==> src/rtl/vc_pkg.sv <==
`default_nettype none
// +------------------------------------------------------------------+
// | vc_pkg: constants and width helper shared by the credit converters|
// | Revision: 1.0                                                      |
// +------------------------------------------------------------------+
package vc_pkg;

  localparam int DEFAULT_DATA_WIDTH = 8;
  localparam int DEFAULT_CREDIT_NUM = 2;

  // Bits needed to hold a count in the range 0..n inclusive.
  function automatic int credit_w(input int n);
    return $clog2(n + 1);
  endfunction

endpackage
`default_nettype wire

==> src/rtl/credit_counter.sv <==
`default_nettype none
// +------------------------------------------------------------------+
// | credit_counter: saturating credit counter, 0..MAX, resets to MAX  |
// | Revision: 1.0                                                      |
// +------------------------------------------------------------------+
module credit_counter
  import vc_pkg::*;
#(
  parameter int MAX = DEFAULT_CREDIT_NUM
) (
  input  logic                     clk,
  input  logic                     rst,
  input  logic                     dec,
  input  logic                     inc,
  output logic [credit_w(MAX)-1:0] cnt,
  output logic                     zero,
  output logic                     full,
  output logic                     ovf
);

  localparam int CNT_W = credit_w(MAX);
  localparam logic [CNT_W-1:0] MAX_V = CNT_W'(MAX);

  assign zero = (cnt == '0);
  assign full = (cnt == MAX_V);
  // A returned credit with nowhere to go: the counter holds at MAX.
  assign ovf  = inc && !dec && full;

  always_ff @(posedge clk or posedge rst) begin
    if (rst) begin
      cnt <= MAX_V;
    end else if (inc && !dec && !full) begin
      cnt <= cnt + 1'b1;
    end else if (dec && !inc && !zero) begin
      cnt <= cnt - 1'b1;
    end
  end

endmodule
`default_nettype wire

==> src/rtl/vr_vc_converter.sv <==
`default_nettype none
// +------------------------------------------------------------------+
// | vr_vc_converter: valid/ready to valid/credit stream transmitter.  |
// | Optional macro VR_VC_CREDIT_CHECK_EN: sticky err_o + assertions.  |
// | Revision: 1.0                                                      |
// +------------------------------------------------------------------+
module vr_vc_converter
  import vc_pkg::*;
#(
  parameter int DATA_WIDTH = DEFAULT_DATA_WIDTH,
  parameter int CREDIT_NUM = DEFAULT_CREDIT_NUM
) (
  input  logic                            clk,
  input  logic                            rst,
  input  logic [DATA_WIDTH-1:0]           s_data_i,
  input  logic                            s_valid_i,
  output logic                            s_ready_o,
  output logic [DATA_WIDTH-1:0]           m_data_o,
  output logic                            m_valid_o,
  input  logic                            m_credit_i,
  output logic [credit_w(CREDIT_NUM)-1:0] credit_cnt_o,
  output logic                            idle_o,
  output logic                            err_o
);

  logic accept;
  logic zero;
  logic full;
  logic ovf;

  credit_counter #(
    .MAX (CREDIT_NUM)
  ) u_credit_counter (
    .clk  (clk),
    .rst  (rst),
    .dec  (accept),
    .inc  (m_credit_i),
    .cnt  (credit_cnt_o),
    .zero (zero),
    .full (full),
    .ovf  (ovf)
  );

  // Ready depends on the counter register alone, never on valid or credit.
  assign s_ready_o = !zero;
  assign idle_o    = full;
  assign accept    = s_valid_i && s_ready_o;

  always_ff @(posedge clk or posedge rst) begin
    if (rst) begin
      m_valid_o <= 1'b0;
      m_data_o  <= '0;
    end else begin
      m_valid_o <= accept;
      if (accept) begin
        m_data_o <= s_data_i;
      end
    end
  end

`ifdef VR_VC_CREDIT_CHECK_EN
  always_ff @(posedge clk or posedge rst) begin
    if (rst) begin
      err_o <= 1'b0;
    end else if (ovf) begin
      err_o <= 1'b1;
    end
  end

  generate
    if (CREDIT_NUM < 1) begin : g_bad_credit_num
      $error("vr_vc_converter: CREDIT_NUM must be at least 1");
    end
  endgenerate

  a_no_overflow : assert property (@(posedge clk) disable iff (rst) !ovf)
    else $error("vr_vc_converter: credit overflow");

  a_data_stable : assert property (@(posedge clk) disable iff (rst)
                                   (s_valid_i && !s_ready_o) |=> $stable(s_data_i))
    else $error("vr_vc_converter: s_data_i changed while stalled");
`else
  logic unused_ovf;
  assign unused_ovf = ovf;
  assign err_o      = 1'b0;
`endif

endmodule
`default_nettype wire

==> config.mk <==
export PLATFORM = asap7
export DESIGN_NAME = vr_vc_converter
export DESIGN_NICKNAME = d
export VERILOG_FILES = /design/src/rtl/vc_pkg.sv /design/src/rtl/credit_counter.sv /design/src/rtl/vr_vc_converter.sv
export SDC_FILE = /design/constraint.sdc
export NUM_CORES = 1
export LEC_CHECK = 0
export BUFFER_PORTS_ARGS = -buffer_cell BUFx2_ASAP7_75t_R
export CAP_MARGIN = 10
export CORE_UTILIZATION = 43
export CORNER = TC
export CTS_CLUSTER_SIZE = 8
export DETAILED_ROUTE_END_ITERATION = 8
export GPL_TIMING_DRIVEN = 0
export PLACE_DENSITY = 0.75
export SLEW_MARGIN = 20
export SYNTH_ARGS = -nofsm -noshare
export SYNTH_HDL_FRONTEND = slang
export SYNTH_HIERARCHICAL = 1
export SYNTH_MINIMUM_KEEP_SIZE = 0
export SYNTH_SLANG_ARGS = --single-unit
==> constraint.sdc <==
# times in ps, capacitances in fF
create_clock -name clk -period 240 [get_ports clk]
set_input_delay 36 -clock clk [delete_from_list [all_inputs] [get_ports clk]]
set_output_delay 36 -clock clk [all_outputs]
set_load 5 [all_outputs]
* Word-level counts from Yosys, hierarchy flattened
Index checks and enable logic that the tools add are counted.
** Word-level totals
- Memory bits (writable) :: 0
- Logic and storage cells :: 19
- Output and inout port bits :: 14
- Latch bits :: 0
- Register bits after elaboration :: 11
- Input port bits :: 12
- Memories :: 0
- Bits in read-only memories :: 0
** Operators by class
- Divide/modulo/power cells :: 0
- Add/subtract/negate cells :: 2
- Multipliers :: 0
- Magnitude comparators :: 0
- Equality and inequality tests :: 1
- Reduce and logical (&&, ||, !) cells :: 11
- Multiplexer cells :: 2
- Bitwise gates (word level) :: 0
- Shift operators :: 0
** Operator list (count)
- $logic_and 1x1->1 :: 5
- $logic_not 1->1 :: 4
- $mux 2 :: 2
- $add 2x1->2 const B :: 1
- $eq 2x2->1 const B :: 1
- $logic_not 2->1 :: 1
- $reduce_bool 2->1 :: 1
- $sub 2x1->2 const B :: 1

* Longest topological paths before layout
Gate-level depths: netlist of run 1.
- Word-level depth :: 7
- Gate-level depth with buffers :: 7
- Mapped depth without buffers :: 6

* By module
The synthesis of run 1 kept the hierarchy.
** Modules (own cells, without submodules)
- vr_vc_converter :: cells each 42, seq. area each 3.412 µm², area each 5.963 µm², times used 1
- credit_counter :: cells each 19, seq. area each 0.758 µm², area each 2.245 µm², times used 1

* Worst setup path after synthesis of run 1
No wires, ideal clock.
- Path type :: flip-flop to flip-flop
- Start point :: reg u_credit_counter.cnt[1]
- End point :: reg u_credit_counter.cnt[0]
- Path slack :: -1.2 ps
- Setup time :: 21.6 ps
- Stages on the path, launching flop included :: 8
- Path buffers :: 1
- Data arrival time :: 219.6 ps
- Required time :: 218.4 ps
- Path through :: DFFASRHQNx1 > AND2x2 > BUFx6f > INVx5 > AND2x4 > INVx1 > AND2x2 > AO221x1
** Between the ends
- Longest elaborated chain between the ends :: 7
- Elaborated cells between the ends (all ways) :: 12
** Ends and longest elaborated chain
- from (decl) :: RTL line credit_counter.sv:15 : output logic [credit_w(MAX)-1:0] cnt,
- from (signal assigned) :: RTL line credit_counter.sv:33 : cnt <= cnt + 1'b1;
- from (signal assigned) :: RTL line credit_counter.sv:35 : cnt <= cnt - 1'b1;
- $logic_not 2->1 (*) :: RTL line credit_counter.sv:24 : assign zero = (cnt == '0);
- named net zero :: RTL line vr_vc_converter.sv:27 : logic zero;
- $logic_not 1->1 (*) :: RTL line vr_vc_converter.sv:45 : assign s_ready_o = !zero;
- named net s_ready_o :: RTL line vr_vc_converter.sv:17 : output logic s_ready_o,
- $logic_and 1x1->1 (*) :: RTL line vr_vc_converter.sv:47 : assign accept = s_valid_i && s_ready_o;
- named net accept :: RTL line vr_vc_converter.sv:26 : logic accept;
- $logic_not 1->1
- $logic_and 1x1->1
- $logic_and 1x1->1 :: RTL line credit_counter.sv:32 : end else if (inc && !dec && !full) begin
- $mux 2 or $reduce_bool 2->1 (tied branches)
The timed path passes the listed nets; every way through them passes the cells marked *.
A chain may end at the register's enable or synchronous reset.

* Final worst setup path of run 1
- Start point :: reg u_credit_counter.cnt[0]
- End point :: reg u_credit_counter.cnt[1]
** Between the ends
- Longest elaborated chain between the ends :: 7
- Elaborated cells between the ends (all ways) :: 15
** Ends and longest elaborated chain (RTL line)
- $logic_not 2->1 (*) :: credit_counter.sv:24
- named net zero :: vr_vc_converter.sv:27
- $logic_not 1->1 (*) :: vr_vc_converter.sv:45
- $logic_and 1x1->1 (*) :: vr_vc_converter.sv:47
- named net accept :: vr_vc_converter.sv:26
- $logic_not 1->1
- $logic_and 1x1->1
- $logic_and 1x1->1 :: credit_counter.sv:32
- $mux 2 or $reduce_bool 2->1 (tied branches)
The timed path passes the listed nets; every way through them passes the cells marked *. The select of a mux whose other input is x is not followed.

==> impl_metrics.toml, run 1 <==
[timing]
period_minus_slack_ps = 229
finalCritPeriodShare_pct = 95.4
tightest_slew_ps = 72.4
setup_violations = 0
slew_headroom_pct = 77.4
finClkSkew_ps = 1.80
drv_slew = 0
max_freq_mhz = 4370
fin_ws_ps = 11.0
hold_viol = 0
grt_setup_unrepaired = "false"

[setup_path]
rr_startpoint = "u_credit_counter/cnt[0]"
crit_chain = "AND2x2, BUFx6f, INVx5, AND2x4, INVx1, AO21x1, OA211x2"
cp_num_buf_inv = 3
path_delay_family = "flip-flops"
crit_end = "u_credit_counter/cnt[1]"
reg2reg_to = "u_credit_counter/cnt[1]"
r2r_cells = 7
cp-start-kind = "flip-flop"
cp.depth = 7
critPathKind = "reg2reg"
max_stage_delay_ps = 62
cp_max_fo = 13
arrival_ps = 266
worst_ep_required_time_ps = 277
worstSetupEndpointType = "flip-flop"
reg2reg_slack_ps = 11
worst_path_max_delay_cell = "DFFASRHQNx1"
startpoint = "u_credit_counter/cnt[0]"

[clock_tree]
cts_resized = 0
cts.sinks = 11
clk_pin_slew_worst_paths_ps = 21
cts-root-buf = "BUFx2"
clk_latency_ps = 40
cts_inserted_buffers = 3
htreeDepth = 1
cts_buffer_depth = 2
cts_tree = "built"

[flow_run]
cap_violations = 0

[cells_and_area]
fill_cells = 99
num-nets-final = 113
utilization_pct = 68.4
final_cell_mix = "29 x BUFx2, 14 x INVx1, 11 x DFFASRHQNx1, 11 x TIEHIx1, 9 x OA21x2"
final_common_cell = "BUFx2"
area_growth_pct = 45.4
drive_gt1_share_pct = 51.0
design_area_sq_um = 11.8
antenna_cells = 0

[global_route]
grt_pass1_wl_um = 250
grt_start_max_net_pins = 14
grt_pass1_vias = 616
track_usage_pct = 5.01
gr-total-overflow = 0

[yosys]
yosysWarnings = 33
synth_area_per_cell_sq_um = 0.135
synth_cells = 60
syn_area_sq_um = 8.12

[floorplan]
rows = 15
io_pins = 26
die_area_sq_um = 40.3
fp.dieW_um = 6.35
initial_core_util_pct = 47.0
core_sq_um = 17.3
die_h_um = 6.35

[drt]
viasPerCell = 4.80
drc_errors = 0
route.layer.m2.wl_um = 55
drt-wirelength-per-cell_um = 1.18
wl_m4_um = 7
ant_nets = 0
drt_pass1_iterations = 2
totalWireLength_um = 154
vias = 624
first_iter_violations = 4
dr_wl_m3_um = 78

[power]
peakVddDrop_mv = 7.75
p_leak_nw = 8.05
pwr_density_cell_nw_per_um2 = 30300

[placed_design]
place_area_sq_um = 11.1
place.detailed.hpwl_um = 128
pre_cts_ws_ps = -4.58
numPortBuffers = 24
gp_congestion = 0.500

[hold_path]
hold_class = "in2async"

[outcome]
outcome = "complete, no violations"
-- area by class of cell --
cell class	count	area (sq um)	area share [%]
Sequential cell	11	4.17	35.3
Multi-Input combinational cell	27	2.74	23.2
Clock buffer	4	0.423	3.58
Inverter	17	0.860	7.28
Buffer	2	0.219	1.85
Timing Repair Buffer	27	2.00	16.9
Tie cell	12	0.525	4.44
Tap cell	30	0.875	7.41
-- sequential cells by signal, summed over array words and instances, names as in the netlist --
register	count
m_data_o	8
u_credit_counter/cnt	2
m_valid_o	1
-- routing by layer --
metal | vias to the layer above | track usage (%) | part of all wire (%)
M5 | 0 | 4.21 | 8.4
M6 | 0 | 0 | 0
M1 | 252 | - | -
M2 | 319 | 9.69 | 36
M7 | - | 0 | 0
M3 | 35 | 9.70 | 51
M4 | 18 | 1.13 | 4.5
-- where the power goes --
group | total, mW | switching, mW | internal, mW
Combinational | 0.208 | 0.120 | 0.0886
Clock | 0.0493 | 0.0191 | 0.0302
Sequential | 0.100 | 0.00832 | 0.0917
-- worst min-delay path, cell delays in order --
cell	delay [ps]
BUFx2	15
BUFx2	19
INVx1	12
-- timing repair --
action,4_1_cts,5_1_grt
endpoints found under the setup margin,3,0
setup buffers,2,0
hold endpoints to repair,2,0
hold buffers,1,0
-- how the worst min path moves through the flow --
| stage | from | endpoint | slack, ps |
|---|---|---|---|
| finish | rst | u_credit_counter/cnt[0] | 11 |
| global route | rst | u_credit_counter/cnt[0] | 9 |
| CTS | rst | u_credit_counter/cnt[0] | 10 |
| detailed placement | rst | u_credit_counter/cnt[0] | 40 |
| global placement | rst | u_credit_counter/cnt[0] | 39 |
| floorplan | rst | u_credit_counter/cnt[0] | 20 |
-- stage by stage --
stage	hold WS [ps]	std cells	TNS [ps]	power, mW
finish	10.5	130	0	0.358
CTS	10.1	130	0	0.359
detailed placement	39.8	123	-8.07	0.304
floorplan	20.4	69	0	0.257
global placement	39.2	123	-5.96	0.302
global route	8.71	130	0	0.368
No activity file was read; power rests on OpenSTA's default activity.
==> inputs of run 2 (changes only) <==
--- a/config.mk
+++ b/config.mk
@@ -7,12 +7,14 @@
 export LEC_CHECK = 0
 export BUFFER_PORTS_ARGS = -buffer_cell BUFx2_ASAP7_75t_R
 export CAP_MARGIN = 10
-export CORE_UTILIZATION = 43
+export CELL_PAD_IN_SITES_DETAIL_PLACEMENT = 0
+export CELL_PAD_IN_SITES_GLOBAL_PLACEMENT = 1
+export CORE_UTILIZATION = 32
 export CORNER = TC
 export CTS_CLUSTER_SIZE = 8
 export DETAILED_ROUTE_END_ITERATION = 8
 export GPL_TIMING_DRIVEN = 0
-export PLACE_DENSITY = 0.75
+export PLACE_DENSITY_LB_ADDON = 0.1
 export SLEW_MARGIN = 20
 export SYNTH_ARGS = -nofsm -noshare
 export SYNTH_HDL_FRONTEND = slang
==> run 2 against run 1 <==
Net effect:
- largest power group unchanged
- count of clock-buffer cells in the layout unchanged
- clock power down 29%
- wire length up 0.65%
- utilization down 19 points
- first-iteration DRC count rose to 2.8 times the previous value
==> impl_metrics.toml, run 2 (synthesized netlist as in run 1, its figures left out) <==
[outcome]
outcome = "complete, no violations"

[cells_and_area]
top_regs = "m_data_o (8), u_credit_counter/cnt (2), m_valid_o (1)"
final_cell_mix = "30 x BUFx2, 14 x INVx1, 11 x DFFASRHQNx1, 11 x TIEHIx1, 9 x OA21x2"
num-nets-final = 113
drive_gt1_share_pct = 51.0
largest_reg_flops = 8
final_common_cell = "BUFx2"
antenna_cells = 0
fill_cells = 163
area_growth_pct = 46.0
top_register = "m_data_o"

[clock_tree]
htreeDepth = 1
cts_inserted_buffers = 3
clk_latency_ps = 40
cts_buffer_depth = 2
cts_tree = "built"
cts-root-buf = "BUFx2"
cts.sinks = 11
clk_pin_slew_worst_paths_ps = 20

[global_route]
busiest_layer = "M3"
gr-total-overflow = 0
grtUsagem4_pct = 2.75
grt.m2_usage_pct = 7.39
grt_start_max_net_pins = 14
use_m3_pct = 7.51
track_usage_pct = 4.27
grt_pass1_wl_um = 259
grt_pass1_vias = 653

[timing]
setup_violations = 0
hold_viol = 0
finalCritPeriodShare_pct = 96.2
max_freq_mhz = 4330
timing.hold.ws_ps = 11.0
finClkSkew_ps = 1.88
fin_ws_ps = 9.14
tightest_slew_ps = 73.8
grt_setup_unrepaired = "false"
slew_headroom_pct = 76.9
drv_slew = 0
period_minus_slack_ps = 231

[drt]
drt_pass1_iterations = 2
viasPerCell = 4.57
drc_errors = 0
ant_nets = 0
totalWireLength_um = 155
drt-wirelength-per-cell_um = 1.14
first_iter_violations = 11
vias = 621

[setup_path]
r2r_cells = 7
worst_ep_required_time_ps = 276
worstSetupEndpointType = "flip-flop"
arrival_ps = 267
cp-start-kind = "flip-flop"
critPathKind = "reg2reg"
cp_max_fo = 13
rr_startpoint = "u_credit_counter/cnt[0]"
reg2reg_to = "u_credit_counter/cnt[1]"
reg2reg_slack_ps = 9

[floorplan]
io_pins = 26
initial_core_util_pct = 33.6
die_h_um = 7.04
rows = 18
die_area_sq_um = 49.5
fp.dieW_um = 7.04
core_sq_um = 24.1

[flow_run]
cap_violations = 0

[placed_design]
numPortBuffers = 24
pre_cts_ws_ps = -7.24
gp_congestion = 0.474
place.detailed.hpwl_um = 124

[power]
pwr_density_cell_nw_per_um2 = 28900
p_leak_nw = 7.81
peakVddDrop_mv = 8.56
p_total_mw = 0.342

[hold_path]
hold_class = "in2async"
[run 2: layout make-up]
type	count	area [sq um]	area share [%]
repair buffers	27	2.00	16.9
flip-flops and latches	11	4.17	35.2
clock buffers	4	0.292	2.46
multi-input cells	27	2.74	23.1
tie cells	12	0.525	4.43
well taps	36	1.05	8.86
inverters	17	0.860	7.26
plain buffers	2	0.219	1.85
[run 2: worst max path at each step]
| stage | endpoint | startpoint | cells past startpoint | slack (ps) |
|---|---|---|---|---|
| 2_1_floorplan | u_credit_counter/cnt[1] | u_credit_counter/cnt[1] | 7 | 0.5 |
| 3_3_place_gp | u_credit_counter/cnt[1] | u_credit_counter/cnt[1] | 7 | -5 |
| 3_5_place_dp | u_credit_counter/cnt[0] | u_credit_counter/cnt[1] | 7 | -7 |
| 4_1_cts | u_credit_counter/cnt[1] | u_credit_counter/cnt[0] | 7 | 9 |
| 5_1_grt | u_credit_counter/cnt[1] | u_credit_counter/cnt[0] | 7 | 2 |
| 6_report | u_credit_counter/cnt[1] | u_credit_counter/cnt[0] | 7 | 9 |
[run 2: stage by stage]
stage	cells	setup TNS, ps	util, %	area [sq um]
5_1_grt	136	0	49.1	11.9
3_3_place_gp	129	-9.32	46.9	11.3
4_1_cts	136	0	49.1	11.9
3_5_place_dp	129	-12.4	46.9	11.3
6_report	136	0	49.1	11.9
2_1_floorplan	69	0	-	8.51
[run 2: worst max-delay path, stage by stage, from the launching register on]
cell and delay [ps]:
DFFASRHQNx1 64, AND2x2 29, BUFx6f 22, INVx5 8
AND2x4 27, INVx1 16, AO21x1 22, OA211x2 36
[run 2: layer usage]
layer  wire length (um)  part of all wire [%]
M4                   15                   9.7
M7                    0                     0
M3                   66                    43
M2                   57                    37
M6                    0                     0
M5                   17                    11
[run 2: timing repair]
action / 4_1_cts / 5_1_grt
hold buffers: 1 / 0
endpoints found under the setup margin: 3 / 0
endpoints found under the hold margin: 2 / 0
resized for setup: 0 / 0
setup buffers: 2 / 0
[run 2: report_power, final]
part           leakage [nW]  internal, mW  switching, mW  total, mW
logic                  5.54        0.0885          0.118      0.207
registers              2.00        0.0918        0.00869      0.101
clock network         0.273        0.0169         0.0179     0.0348
==> inputs of run 3 (changes only) <==
--- a/config.mk
+++ b/config.mk
@@ -5,11 +5,12 @@
 export SDC_FILE = /design/constraint.sdc
 export NUM_CORES = 1
 export LEC_CHECK = 0
+export ABC_AREA = 1
 export BUFFER_PORTS_ARGS = -buffer_cell BUFx2_ASAP7_75t_R
 export CAP_MARGIN = 10
 export CELL_PAD_IN_SITES_DETAIL_PLACEMENT = 0
 export CELL_PAD_IN_SITES_GLOBAL_PLACEMENT = 1
-export CORE_UTILIZATION = 32
+export CORE_UTILIZATION = 39
 export CORNER = TC
 export CTS_CLUSTER_SIZE = 8
 export DETAILED_ROUTE_END_ITERATION = 8
==> run 3 against run 2 <==
Net effect:
- die area up 20%
- clock skew up 0.65 ps
- fmax up 3.4%
- wire length increased by 19%
- global-route usage is 0.089 points higher
- utilization grew 5.4 points
- sequential power about the same
- flip-flop and latch count is the same
- critical path depth fell by 3
- worst hold slack worse by 0.30 ps
- via count is 12% higher
- worst setup slack improved by 7.7 ps
- largest cell class is now multi-input gates
==> impl_metrics.toml, run 3 <==
[yosys]
syn_area_sq_um = 12.7
synth_cells = 72
yosysWarnings = 33
synth_area_per_cell_sq_um = 0.176

[global_route]
grt_pass1_vias = 761
grt_start_max_net_pins = 10
grt_pass1_wl_um = 321
gr-total-overflow = 0
track_usage_pct = 4.36

[timing]
finalCritPeriodShare_pct = 93.0
finClkSkew_ps = 2.53
drv_slew = 0
slew_headroom_pct = 75.8
fin_ws_ps = 16.8
setup_violations = 0
period_minus_slack_ps = 223
hold_viol = 0
max_freq_mhz = 4480
timing.hold.ws_ps = 10.7
tightest_slew_ps = 77.6
grt_setup_unrepaired = "false"
setup_tns_ps = 0

[cells_and_area]
antenna_cells = 0
largest_reg_flops = 8
utilization_pct = 54.5
fin_cells = 153
drive_gt1_share_pct = 61.1
top_register = "m_data_o"
final_common_cell = "BUFx2"
num-nets-final = 126
top_regs = "m_data_o (8), u_credit_counter/cnt (2), m_valid_o (1)"
final_cell_mix = "27 x BUFx2, 12 x OAI21x1, 11 x DFFASRHQNx1, 11 x TIEHIx1"
design_area_sq_um = 16.7
area_growth_pct = 31.6

[clock_tree]
cts_inserted_buffers = 3
cts_tree = "built"
cts.sinks = 11
cts-root-buf = "BUFx2"
clk_pin_slew_worst_paths_ps = 21
cts_buffer_depth = 2
clk_latency_ps = 39
htreeDepth = 1

[power]
pwr_density_cell_nw_per_um2 = 26400
p_total_mw = 0.441
p_leak_nw = 11.6
peakVddDrop_mv = 14.8

[placed_design]
place_area_sq_um = 16.0
dp_cells = 144
gp_congestion = 0.468
place.detailed.hpwl_um = 145
pre_cts_ws_ps = -17.6
numPortBuffers = 23

[setup_path]
arrival_ps = 187
cp-start-kind = "flip-flop"
worstSetupEndpointType = "output pin"
cp_max_fo = 4
worst_ep_required_time_ps = 204
critPathKind = "reg2out"

[hold_path]
hold_class = "in2async"

[floorplan]
die_area_sq_um = 59.3
die_h_um = 7.70
initial_core_util_pct = 41.4
core_sq_um = 30.6
fp.dieW_um = 7.70
rows = 20
io_pins = 26

[drt]
viasPerCell = 4.54
drt_pass1_iterations = 2
ant_nets = 0
wl_m4_um = 17
totalWireLength_um = 185
dr_wl_m3_um = 88
drt-wirelength-per-cell_um = 1.21
vias = 695
route.layer.m2.wl_um = 67
first_iter_violations = 25
drc_errors = 0

[outcome]
outcome = "complete, no violations"

[flow_run]
cap_violations = 0
[run 3: cell type report]
| cell class | instances | area [sq um] |
|---|---|---|
| sequential | 11 | 4.17 |
| tie | 12 | 0.525 |
| clock buffer | 4 | 0.292 |
| tap | 40 | 1.17 |
| inverter | 17 | 1.69 |
| multi-input combinational | 37 | 5.95 |
| buffer | 3 | 0.598 |
| timing repair buffer | 29 | 2.30 |
| fill | 188 | 13.9 |
[run 3: final timing paths]
kind | startpoint | cells after the start | slack [ps] | to
worst max-delay path | u_credit_counter/cnt[0] | 4 | 17 | s_ready_o
worst min-delay path | rst | 3 | 11 | u_credit_counter/cnt[0]
worst max register to register | u_credit_counter/cnt[0] | 6 | 27 | m_data_o[1]
worst min register to register | m_data_o[3] | 3 | 68 | m_data_o[3]
max in group asynchronous | rst | 3 | 190 | m_data_o[3]
min in group clk | s_data_i[7] | 3 | 20 | m_data_o[7]
[run 3: timing repair]
action | 4_1_cts | 5_1_grt
hold buffers | 1 | 0
hold endpoints to repair | 2 | 0
setup buffers | 5 | 0
resized for setup | 5 | 2
endpoints found under the setup margin | 3 | 10
[run 3: metal layers]
layer  share of wire (%)  track usage, %  vias up
M7                     0               0        -
M2                    36            8.55      377
M5                   6.5            2.09        0
M4                   9.2            2.33       14
M3                    48            8.47       26
M1                     -               -      278
M6                     0               0        0
[run 3: worst max-delay path, stage by stage (launching register included)]
cell         delay, ps
DFFASRHQNx1         68
AND2x4              29
BUFx12f             20
CKINVDCx16           8
BUFx4f              19
[run 3: report_power, final]
| group | switching [mW] | total, mW | leakage [nW] | internal (mW) |
|---|---|---|---|---|
| Combinational | 0.193 | 0.304 | 9.38 | 0.111 |
| Clock | 0.0176 | 0.0345 | 0.273 | 0.0169 |
| Sequential | 0.0167 | 0.103 | 1.91 | 0.0862 |
